## config.mk

```make
export PLATFORM = asap7
export DESIGN_NAME = ecc_177_enc_fault_detc
export DESIGN_NICKNAME = d
export VERILOG_FILES = /design/src/rtl/ecc_177_pkg.sv /design/src/rtl/ecc_177_enc.sv /design/src/rtl/ecc_177_enc_fault_detc.sv
export SDC_FILE = /design/constraint.sdc
export NUM_CORES = 1
export LEC_CHECK = 0
export BUFFER_PORTS_ARGS = -buffer_cell BUFx4_ASAP7_75t_R
export CORE_UTILIZATION = 35
export CORNER = WC
export CTS_CLUSTER_DIAMETER = 30
export DETAILED_ROUTE_END_ITERATION = 6
export GPL_TIMING_DRIVEN = 0
export PLACE_DENSITY_LB_ADDON = 0.3
export SLEW_MARGIN = 10
export SYNTH_ARGS = -nofsm -noshare
export SYNTH_HDL_FRONTEND = slang
export SYNTH_SLANG_ARGS = --single-unit
export TNS_END_PERCENT = 1
```

## constraint.sdc

```tcl
# times in ps, capacitances in fF
create_clock -name clk -period 550 [get_ports clk]
set_input_delay 27.5 -clock clk [delete_from_list [all_inputs] [get_ports clk]]
set_output_delay 27.5 -clock clk [all_outputs]
set_load 10 [all_outputs]
```

## src/rtl/ecc_177_pkg.sv

```systemverilog
// Shared constants, data-bit position map and check-bit function for the 177-bit SECDED code.
// The decoder imports this too so both sides derive identical check bits.
package ecc_177_pkg;

    localparam int DATA_WIDTH   = 177;
    localparam int PARITY_WIDTH = 9;
    localparam int CODE_WIDTH   = 185;

    localparam logic [PARITY_WIDTH-1:0] POISON_MASK = 9'h101;

    typedef logic [DATA_WIDTH-1:0][7:0] pos_map_t;

    // Data bit k lands on the (k+1)-th codeword position that is not a power of two.
    function automatic pos_map_t build_pos_map();
        pos_map_t   m;
        logic [7:0] k;
        m = '0;
        k = '0;
        for (int pos = 1; pos <= CODE_WIDTH; pos++) begin
            if ((pos & (pos - 1)) != 0) begin
                m[k] = 8'(pos);
                k    = k + 8'd1;
            end
        end
        return m;
    endfunction

    localparam pos_map_t POS_MAP = build_pos_map();

    function automatic logic [PARITY_WIDTH-1:0] ecc_parity(input logic [DATA_WIDTH-1:0] data);
        logic [PARITY_WIDTH-1:0] p;
        p = '0;
        for (int k = 0; k < DATA_WIDTH; k++) begin
            if (data[k]) begin
                p[7:0] = p[7:0] ^ POS_MAP[k];
            end
        end
        p[PARITY_WIDTH-1] = (^data) ^ (^p[7:0]);
        return p;
    endfunction

endpackage

```

## src/rtl/ecc_177_enc.sv

```systemverilog
// Purely combinational SECDED check-bit generator for one 177-bit word.
module ecc_177_enc #(
    parameter int DATA_WIDTH   = ecc_177_pkg::DATA_WIDTH,
    parameter int PARITY_WIDTH = ecc_177_pkg::PARITY_WIDTH
) (
    input  logic [DATA_WIDTH-1:0]   data,
    output logic [PARITY_WIDTH-1:0] parity
);
    import ecc_177_pkg::*;

    assign parity = ecc_parity(data);

endmodule

```

## src/rtl/ecc_177_enc_fault_detc.sv

```systemverilog
// One-stage SECDED encoder with a shadow encoder compare that poisons check bits on mismatch.
// Optional macro ECC_ENC_FAULT_CNT_EN adds a saturating 8-bit mismatch counter.
module ecc_177_enc_fault_detc #(
    parameter int DATA_WIDTH   = ecc_177_pkg::DATA_WIDTH,
    parameter int PARITY_WIDTH = ecc_177_pkg::PARITY_WIDTH
) (
    input  logic                    clk,
    input  logic                    rst,
    input  logic                    ecc_fault_detc_en,
    input  logic                    bypass,
    input  logic                    fault_inj,
    input  logic                    in_valid,
    output logic                    in_ready,
    input  logic [DATA_WIDTH-1:0]   data_in,
    output logic                    out_valid,
    input  logic                    out_ready,
    output logic [DATA_WIDTH-1:0]   data_out,
    output logic [PARITY_WIDTH-1:0] parity_out,
    output logic                    ecc_fault,
    output logic                    fault_sticky,
    input  logic                    fault_clr,
    output logic [7:0]              fault_cnt
);
    import ecc_177_pkg::*;

    logic [DATA_WIDTH-1:0]   data_sdw;
    logic [PARITY_WIDTH-1:0] par_pri, par_sdw, par_sel;
    logic                    accept, mismatch;

    logic                    valid_q, valid_d;
    logic [DATA_WIDTH-1:0]   data_q, data_d;
    logic [PARITY_WIDTH-1:0] par_q, par_d;
    logic                    fault_q, fault_d;
    logic                    sticky_q, sticky_d;

    assign data_sdw = {data_in[DATA_WIDTH-1:1], data_in[0] ^ fault_inj};

    ecc_177_enc #(.DATA_WIDTH(DATA_WIDTH), .PARITY_WIDTH(PARITY_WIDTH)) u0 (
        .data   (data_in),
        .parity (par_pri)
    );

    ecc_177_enc #(.DATA_WIDTH(DATA_WIDTH), .PARITY_WIDTH(PARITY_WIDTH)) u1 (
        .data   (data_sdw),
        .parity (par_sdw)
    );

    assign in_ready = ~valid_q | out_ready;
    assign accept   = in_valid & in_ready;
    assign mismatch = ecc_fault_detc_en & ~bypass & (par_pri != par_sdw);

    // Poisoning bits 0 and 8 turns any received word into a detected double error.
    assign par_sel = bypass   ? '0 :
                     mismatch ? (par_pri ^ POISON_MASK) : par_pri;

    always_comb begin
        valid_d  = valid_q;
        data_d   = data_q;
        par_d    = par_q;
        fault_d  = fault_q;
        sticky_d = fault_clr ? 1'b0 : sticky_q;
        if (accept) begin
            valid_d = 1'b1;
            data_d  = data_in;
            par_d   = par_sel;
            fault_d = mismatch;
            if (mismatch) begin
                sticky_d = 1'b1;
            end
        end else if (out_ready) begin
            valid_d = 1'b0;
        end
    end

    always_ff @(posedge clk) begin
        if (rst) begin
            valid_q  <= 1'b0;
            data_q   <= '0;
            par_q    <= '0;
            fault_q  <= 1'b0;
            sticky_q <= 1'b0;
        end else begin
            valid_q  <= valid_d;
            data_q   <= data_d;
            par_q    <= par_d;
            fault_q  <= fault_d;
            sticky_q <= sticky_d;
        end
    end

    assign out_valid    = valid_q;
    assign data_out     = data_q;
    assign parity_out   = par_q;
    assign ecc_fault    = fault_q;
    assign fault_sticky = sticky_q;

`ifdef ECC_ENC_FAULT_CNT_EN
    logic [7:0] cnt_q, cnt_d;

    // A clear in the same cycle as a new mismatch leaves the count at one.
    always_comb begin
        cnt_d = fault_clr ? 8'd0 : cnt_q;
        if (accept && mismatch && (cnt_d != 8'hFF)) begin
            cnt_d = cnt_d + 8'd1;
        end
    end

    always_ff @(posedge clk) begin
        if (rst) begin
            cnt_q <= 8'd0;
        end else begin
            cnt_q <= cnt_d;
        end
    end

    assign fault_cnt = cnt_q;
`else
    assign fault_cnt = 8'd0;
`endif

endmodule

```

==> Word level (Yosys, flattened, before mapping) <==
Cells that the tools add are included.
{ "classes": {"addsub": 0, "multipliers": 0, "div": 0, "n_lt_le_gt_ge": 0, "eq_ne": 1, "shift": 0, "n_mux": 361, "n_bitwise": 362, "reduce_logical": 5} }
{ "ops": {"columns": ["op", "n"], "rows": [
  ["$mux 8", 114],
  ["$mux 7", 126],
  ["$not 4->4", 110],
  ["$mux 6", 62],
  ["$reduce_xor 177->1", 2],
  ["$not 5->5", 68],
  ["$not 3->3", 100],
  ["$mux 5", 30],
  ["$not 6->6", 20],
  ["$not 2->2", 41],
  ["$mux 4", 14],
  ["$not 1->2", 12],
  ["$mux 3", 6],
  ["$mux 9", 2],
  ["$reduce_xor 8->1", 2],
  ["$not 7->7", 2],
  ["$ne 9x9->1", 1],
  ["$mux 1", 5],
  ["$mux 2", 2],
  ["$and 1x1->1", 3],
  ["$xor 1x1->1", 3],
  ["$not 1->1", 2],
  ["$reduce_bool 2->1", 1],
  ["$or 1x1->1", 1]
]} }
{ "totals": {"regBits": 189, "latchBits": 0, "ramBits": 0, "romBits": 0, "inputBits": 185, "output_inout_bits": 198, "word_cells": 734, "mem_count": 0} }

==> Logic depth before layout (Yosys ltp) <==
Gate-level depths: netlist of the first run.
{ "depth": {"word_depth": 360, "ltp_mapped": 14} }

==> Hierarchy <==
A second synthesis of the first run with hierarchy kept.
{ "unflattened": {"cells_unflattened": 1798, "area_unflattened_um2": 253.400} }
{ "by_module_without_submodules": {"columns": ["module", "instances", "cells_each", "area_each_um2"], "rows": [
  ["ecc_177_enc_fault_detc", 1, 1040, 128.144],
  ["ecc_177_enc at u0", 1, 382, 63.248],
  ["ecc_177_enc at u1", 1, 376, 62.009]
]} }

==> Least setup slack after synthesis of the first run <==
No wires, ideal clock.
{ "synth_path": {"path_type": "input-to-reg", "start": "input port data_in[115]", "end": "register par_q[8] (netlist: parity_out[8])", "setup_ps": 29.9, "arrival_ps": 595.7, "t_required_ps": 520.1, "slack_ps": -75.6, "cell_stages": 14, "n_path_buf": 0, "cell_sequence": "XNOR2x1 > XNOR2x1 > XNOR2x2 > XOR2x2 > XNOR2x1 > XNOR2x1 > XNOR2x1 > XNOR2x2 > XNOR2x1 > XNOR2x1 > XNOR2x1 > XOR2x1 > OR3x1 > AOI21x1"} }
{ "synth_via": {"elab_chain_cells": 99} }
{ "synth_lines": {"columns": ["element", "line_no", "source"], "rows": [
  ["from (decl)", "ecc_177_enc_fault_detc.sv:14", "input logic [DATA_WIDTH-1:0] data_in,"],
  ["$mux 7 (2 in series)", "ecc_177_pkg.sv:34", "if (data[k]) begin"],
  ["$not 6->6 (no line)", null, null],
  ["$mux 7 (2 in series)", "ecc_177_pkg.sv:34", null],
  ["$not 7->7 (no line)", null, null],
  ["$mux 7", "ecc_177_pkg.sv:34", null],
  ["$not 1->2 (no line)", null, null],
  ["$mux 8 (2 in series)", "ecc_177_pkg.sv:34", null],
  ["$not 3->3 (no line)", null, null],
  ["[80 not listed]", null, null],
  ["$not 5->5 (no line)", null, null],
  ["$mux 8", "ecc_177_pkg.sv:34", null],
  ["$reduce_xor 8->1", "ecc_177_pkg.sv:38", "p[PARITY_WIDTH-1] = (^data) ^ (^p[7:0]);"],
  ["$xor 1x1->1", "ecc_177_pkg.sv:38", null],
  ["$ne 9x9->1", "ecc_177_enc_fault_detc.sv:50", "assign mismatch = ecc_fault_detc_en & ~bypass & (par_pri != par_sdw);"],
  ["$and 1x1->1", "ecc_177_enc_fault_detc.sv:50", null],
  ["$mux 9 (*)", "ecc_177_enc_fault_detc.sv:54", "mismatch ? (par_pri ^ POISON_MASK) : par_pri;"],
  ["$mux 9 (*)", "ecc_177_enc_fault_detc.sv:53", "assign par_sel = bypass ? '0 :"],
  ["to (signal assigned)", "ecc_177_enc_fault_detc.sv:85", "par_q <= par_d;"],
  ["to (decl)", "ecc_177_enc_fault_detc.sv:32", "logic [PARITY_WIDTH-1:0] par_q, par_d;"]
]} }
Mark *: on every way between the ends. The rest lies on a longest branch, timed or not.
A chain may end at the register's enable or synchronous reset.

==> Final worst setup path of the first run <==
{ "layout_path": {"start": "input port data_in[75]", "end": "register par_q[8] (netlist: parity_out[8])"} }
{ "layout_via": {"elab_chain_cells": 162} }
{ "layout_lines": {"columns": ["element", "line_no"], "rows": [
  ["$mux 7", "ecc_177_pkg.sv:34"],
  ["$not 3->3 (no line)", null],
  ["$mux 7", "ecc_177_pkg.sv:34"],
  ["$not 4->4 (no line)", null],
  ["$mux 7", "ecc_177_pkg.sv:34"],
  ["$not 4->4 (no line)", null],
  ["$mux 7", "ecc_177_pkg.sv:34"],
  ["$not 5->5 (no line)", null],
  ["[146 not listed]", null],
  ["$not 5->5 (no line)", null],
  ["$mux 8", "ecc_177_pkg.sv:34"],
  ["$reduce_xor 8->1", "ecc_177_pkg.sv:38"],
  ["$xor 1x1->1", "ecc_177_pkg.sv:38"],
  ["$ne 9x9->1", "ecc_177_enc_fault_detc.sv:50"],
  ["$and 1x1->1", "ecc_177_enc_fault_detc.sv:50"],
  ["$mux 9 (*)", "ecc_177_enc_fault_detc.sv:54"],
  ["$mux 9 (*)", "ecc_177_enc_fault_detc.sv:53"]
]} }
Marked as above.

==> results of run 1 <==
-- power groups by stage --
stage          Sequential, W  Combinational (W)  Clock, W
2_1_floorplan       0.000374            0.00108         0
3_3_place_gp        0.000375            0.00124         0
3_5_place_dp        0.000375            0.00124         0
4_1_cts             0.000366            0.00131  0.000375
5_1_grt             0.000366            0.00135  0.000386
6_report            0.000365            0.00131  0.000371
-- metal layers --
layer	global-route usage (%)	up-vias
M1	-	4845
M2	22.6	7290
M3	19.2	882
M4	4.71	248
M5	4.26	6
M6	0	0
M7	0	-
-- area by class of cell --
class / count / share of cell area (%)
sequential: 189 / 22.4
tap: 170 / 2.01
tie: 8 / 0.142
buffer: 247 / 7.32
clock buffer: 26 / 2.99
timing repair buffer: 421 / 17.7
multi-input combinational: 798 / 43.7
inverter: 191 / 3.39
clock inverter: 6 / 0.338
-- per-stage QoR --
step / hold slack (ps) / area (um2) / util [%] / setup TNS, ps
floorplan: 22.4 / 189 / - / -70.9
global placement: 61.7 / 232 / 43.6 / -267
detailed placement: 61.7 / 232 / 43.6 / -275
CTS: 3.62 / 246 / 46.2 / -6.55
global route: 3.38 / 246 / 46.2 / -21.4
finish: 8.68 / 246 / 46.2 / -14.0
-- Yosys cell counts --
cell type,n
BUFx2,247
INVx1,191
DFFHQNx1,189
XNOR2x1,184
OA211x2,177
OR2x2,177
XNOR2x2,165
XOR2x2,51
NOR2x1,10
OA21x2,10
OR3x1,10
XOR2x1,7
AO21x1,2
AOI21x1,2
NAND2x1,2
AND2x2,1
TIELOx1,1
-- registers in the layout (all words and copies together) (netlist names) --
register      count
data_out        177
ecc_fault         1
fault_sticky      1
out_valid         1
parity_out        9
-- worst max-delay path, stage by stage --
cell	delay (ps)
BUFx4	40
XNOR2x1	40
XNOR2x2	54
XNOR2x1	40
XNOR2x1	43
XNOR2x1	41
XOR2x1	46
XNOR2x2	64
XNOR2x1	35
XNOR2x1	36
XNOR2x1	36
XNOR2x1	37
XOR2x1	40
OR3x1	47
AOI21x1	18
-- what timing repair did --
| action | 4_1_cts | 5_1_grt |
|---|---|---|
| resized for setup | 79 | 1 |
| pin swaps | 150 | 6 |
| hold buffers | 15 | 0 |
| setup buffers | 32 | 1 |
| hold endpoints to repair | 13 | 0 |
| setup endpoints to repair | 1 | 1 |
-- cells by family (layout without fill, tap and decap cells) --
logic type	count (synthesis)	count (layout)	share of synthesized area [%]
other cells	1	8	0.0231
buf+inv	438	891	13.9
compound gates	191	191	11.7
simple gates	200	200	9.25
flops	189	189	29.1
xor+xnor	407	407	36.0
-- path summary, 6_finish.rpt --
kind              cells past startpoint  slack, ps                  startpoint                    endpoint
setup / recovery                     15        -14                 data_in[75]  parity_out[8]$_SDFFE_PP0P_
hold / removal                        4          9                data_in[112]  data_out[112]$_SDFFE_PP0P_
setup reg to reg                      8         39      out_valid$_SDFFE_PP0P_  data_out[116]$_SDFFE_PP0P_
hold reg to reg                       2         99  parity_out[8]$_SDFFE_PP0P_  parity_out[8]$_SDFFE_PP0P_
==> results.yml, run 1 <==
outcome:
  outcome: "finished, violations left"
  violations: "setup timing"
worst_hold_path:
  hp-class: "primary input to flop"
layout:
  final_common_cell: "BUFx4"
  multiInputGateArea_um2: 108
  syn_to_final_growth_pct: 30.1
  diodes: 0
  regArea_um2: 55.1
  nFillCells: 2645
  finalNetCount: 2058
  final_cell_mix: "BUFx4 (305), BUFx2 (286), INVx1 (191)"
  drive_gt1_share_pct: 67.9
  post_layout_nonfiller_instances: 2056
detailed_routing:
  routedWlPerCell_um: 2.64
  drt_iter0_markers: 157
  ant_nets: 0
  drtPass1Iterations: 4
  m4WireLength_um: 600
  finalWirelength_mm: 5.42
  drc_errors: 0
  viasPerCell: 6.45
  wl_m2_mm: 2.08
  num_vias: 13300
  wl_m3_mm: 2.41
clocking:
  cts_buffers: 17
  cts_buffer_depth: 2
  tritoncts: "built"
  clock-sinks: 189
  clk_latency_ps: 121
  cts.htree.levels: 4
  clk_pin_slew_worst_paths_ps: 21
  cts_root_buf: "BUFx8"
logic_synthesis:
  synth_top_area_cell: "DFFHQNx1"
  synthDistinctLibCells: 17
  synth_area_per_cell_um2: 0.133
  ys_ff_latch: 189
  yosysSeqAreaShare_pct: 29.1
  synth.area.top_cells: "DFFHQNx1 (29%), XNOR2x1 (17%), XNOR2x2 (14%)"
  syn_area_um2: 189
  syn_inst: 1426
  yosysTopAreaCellShare_pct: 29.1
  synth_warnings: 1
timing:
  setup_viol: 1
  worstMarginPinSlew_ps: 105
  fmax_mhz: 1770
  hold_viol_final: 0
  maxSlewViolCount: 0
  fin_skew_ps: 9.42
  maxSlewHeadroom_pct: 67.1
  finalCritPeriodShare_pct: 103
  fin_crit_ps: 564
  fin_ws_ps: -14.0
  rsz0062_at_grt: "yes"
power_and_ir_drop:
  pwr-share-comb_pct: 64.0
  power_density_nw_per_um2: 8310
  p_int_w: 0.00131
  leakage_nw: 3260
  pwr-share-clk_pct: 18.1
  p_total_w: 0.00204
  ir_worst_vdd_uv: 8390
  swShare_pct: 35.8
  switchingPower_w: 0.000731
  p_seq_share_pct: 17.9
run:
  maxCapViolations: 0
global_routing:
  grt_max_degree: 17
  grt-ovfl-total: 0
  grt_pass1_vias: 12500
  gr-usage-all-layers_pct: 10.3
  grt_pass1_wl_mm: 7.72
die:
  die_h_um: 25.2
  fp-row-count: 85
  pin_count: 383
  dieArea_um2: 637
  die_x_um: 25.2
  start_util_pct: 35.5
  core_region_area_um2: 533
placed_design:
  hpwl_mm: 4.58
  post-place-ws_ps: -164
  gp_congestion: 0.586
  dp.cells: 1976
  io_buffers: 373
worst_setup_path:
  worstSetupEndpointType: "flop"
  setup.worst_path.class: "primary input to flop"
  cp_data_arrival_time_ps: 648
  worstSetupStartpointType: "primary input"
  crit_fanout: 3
  crit_required_ps: 634
No activity file was read; power rests on OpenSTA's default activity.
==> inputs of run 2 (changes only) <==
--- a/config.mk
+++ b/config.mk
@@ -10,7 +10,7 @@
 export CORNER = WC
 export CTS_CLUSTER_DIAMETER = 30
 export DETAILED_ROUTE_END_ITERATION = 6
-export GPL_TIMING_DRIVEN = 0
+export GPL_TIMING_DRIVEN = 1
 export PLACE_DENSITY_LB_ADDON = 0.3
 export SLEW_MARGIN = 10
 export SYNTH_ARGS = -nofsm -noshare
==> run 2 against run 1 <==
- the run still ends with setup timing unresolved
- fmax up 0.39%
- worst hold slack worse by 2.2 ps
- non-clock buffer count down 46
- design area down 1.0%
- core utilization down 0.48 points
- sequential cell count unchanged
- die area unchanged
- setup slack better by 2.2 ps
- sequential share of layout area up 0.23 points
- via count down 1.3%
- global-route usage about the same
- largest cell class unchanged
==> results.yml, run 2 (synthesized netlist as in run 1, its figures left out) <==
timing:
  finalCritPeriodShare_pct: 102
  maxSlewHeadroom_pct: 11.4
  fin_crit_ps: 562
  setup_viol: 1
  fin_skew_ps: 12.7
  rsz0062_at_grt: "yes"
  hold_viol_final: 0
  fin_ws_ps: -11.8
  maxSlewViolCount: 0
  fmax_mhz: 1780
  worstMarginPinSlew_ps: 284
  hold_ws_ps: 6.52
detailed_routing:
  drtPass1Iterations: 4
  routedWlPerCell_um: 2.70
  drt_iter0_markers: 182
  num_vias: 13100
  ant_nets: 0
  drc_errors: 0
  viasPerCell: 6.52
  finalWirelength_mm: 5.43
layout:
  finalNetCount: 2012
  drive_gt1_share_pct: 67.2
  utilization_pct: 45.7
  nFillCells: 2561
  final_common_cell: "BUFx4"
  diodes: 0
  syn_to_final_growth_pct: 28.8
  largest_reg_flops: 177
  fin_area_um2: 244
  final_cell_mix: "BUFx4 (299), BUFx2 (220), INVx1 (190)"
placed_design:
  placedInstanceArea_um2: 225
  hpwl_mm: 4.34
  post-place-ws_ps: -157
  io_buffers: 374
  gp_congestion: 0.576
global_routing:
  grt_pass1_wl_mm: 7.68
  grt_max_degree: 88
  grt-ovfl-total: 0
  gr-usage-all-layers_pct: 10.3
  grt_pass1_vias: 12100
worst_setup_path:
  crit_path_top_delay_cell: "XNOR2x2"
  crit_fanout: 3
  worst-path-buf-inv: 1
  critical-path-max-stage-delay_ps: 65
  worstSetupEndpointType: "flop"
  critPathTopFamily: "XOR/XNOR gates"
  crit_top_cell: "XNOR2x1"
  setup.worst_path.class: "primary input to flop"
  crit_chain: "BUFx4, XNOR2x1, XNOR2x1, XNOR2x1, XNOR2x1, XNOR2x2, XNOR2x1, XOR2x2, XOR2x1, XNOR2x1, XNOR2x1, XNOR2x1, XOR2x1, OR3x1, AOI21x1"
  cp_data_arrival_time_ps: 652
  crit_required_ps: 640
  worstSetupStartpointType: "primary input"
die:
  die_x_um: 25.2
  dieArea_um2: 637
  fp-row-count: 85
  die_h_um: 25.2
  pin_count: 383
  start_util_pct: 35.5
  core_region_area_um2: 533
power_and_ir_drop:
  ir_worst_vdd_uv: 8930
  pwr-share-comb_pct: 64.3
  p_seq_share_pct: 17.5
  swShare_pct: 36.0
  p_total_w: 0.00209
  leakage_nw: 3130
  pwr-share-clk_pct: 18.3
  p_int_w: 0.00134
  switchingPower_w: 0.000752
  power_density_nw_per_um2: 8580
outcome:
  outcome: "finished, violations left"
  violations: "setup timing"
clocking:
  cts.htree.levels: 4
  cts_root_buf: "BUFx8"
  cts_buffer_depth: 2
  clk_latency_ps: 124
  cts_buffers: 17
  clock-sinks: 189
  tritoncts: "built"
  clk_pin_slew_worst_paths_ps: 23
run:
  maxCapViolations: 0
worst_hold_path:
  hp-class: "primary input to flop"
==> run 2: cell count changes in the layout (fill, tap and decap cells not counted), moves of 2 or more <==
cell,before,now
BUFx4f,64,72
BUFx3,6,16
BUFx2,286,220
BUFx12f,3,1
BUFx4,305,299
BUFx5,0,4
==> run 2: through the flow <==
stage / setup TNS (ps) / cells
2_1_floorplan: -70.9 / 1433
4_1_cts: -6.69 / 2001
5_1_grt: -12.5 / 2009
3_3_place_gp: -408 / 1857
3_5_place_dp: -420 / 1857
6_report: -11.8 / 2009
==> run 2: area by class of cell <==
| cell class | count | area, um2 | share of cell area [%] |
|---|---|---|---|
| Clock buffer | 22 | 7.26 | 2.98 |
| Timing Repair Buffer | 622 | 58.5 | 24.0 |
| Sequential cell | 189 | 55.1 | 22.6 |
| Tap cell | 170 | 4.96 | 2.04 |
| Multi-Input combinational cell | 798 | 108 | 44.2 |
| Clock inverter | 9 | 1.34 | 0.551 |
| Inverter | 191 | 8.40 | 3.45 |
| Tie cell | 8 | 0.350 | 0.144 |
==> run 2: timing repair <==
item	4_1_cts	5_1_grt
endpoints found under the hold margin	101	8
setup endpoints to repair	1	1
setup buffers	6	0
hold buffers	107	8
gates resized for setup	73	9
pin swaps	147	35
==> run 2: path summary, 6_finish.rpt <==
kind / from / end / slack [ps] / cells past startpoint
worst max-delay path: data_in[119] / parity_out[8]$_SDFFE_PP0P_ / -12 / 15
worst min-delay path: in_valid / out_valid$_SDFFE_PP0P_ / 7 / 5
worst max register to register: out_valid$_SDFFE_PP0P_ / fault_sticky$_SDFF_PP0_ / 69 / 8
worst min register to register: parity_out[7]$_SDFFE_PP0P_ / parity_out[7]$_SDFFE_PP0P_ / 104 / 2
==> run 2: worst min-delay path, stage by stage <==
cell and delay [ps]:
BUFx2 24, BUFx4 42, INVx1 16, AOI21x1 14
BUFx2 28
==> run 2: per-layer routing <==
layer | share of wire [%] | track usage (%) | up-vias | wire [um]
M2 | 39 | 23.0 | 7229 | 2130
M7 | 0 | 0 | - | 0
M6 | 0 | 0 | 0 | 0
M1 | - | - | 4733 | -
M3 | 44 | 18.6 | 883 | 2400
M4 | 11 | 4.89 | 248 | 580
M5 | 5.8 | 4.11 | 4 | 316
==> run 2: power by group through the flow <==
| stage | clock, W | sequential [W] | combinational, W |
|---|---|---|---|
| floorplan | 0 | 0.000374 | 0.00108 |
| global placement | 0 | 0.000375 | 0.00130 |
| detailed placement | 0 | 0.000375 | 0.00131 |
| CTS | 0.000386 | 0.000365 | 0.00135 |
| global route | 0.000398 | 0.000366 | 0.00138 |
| finish | 0.000382 | 0.000365 | 0.00134 |
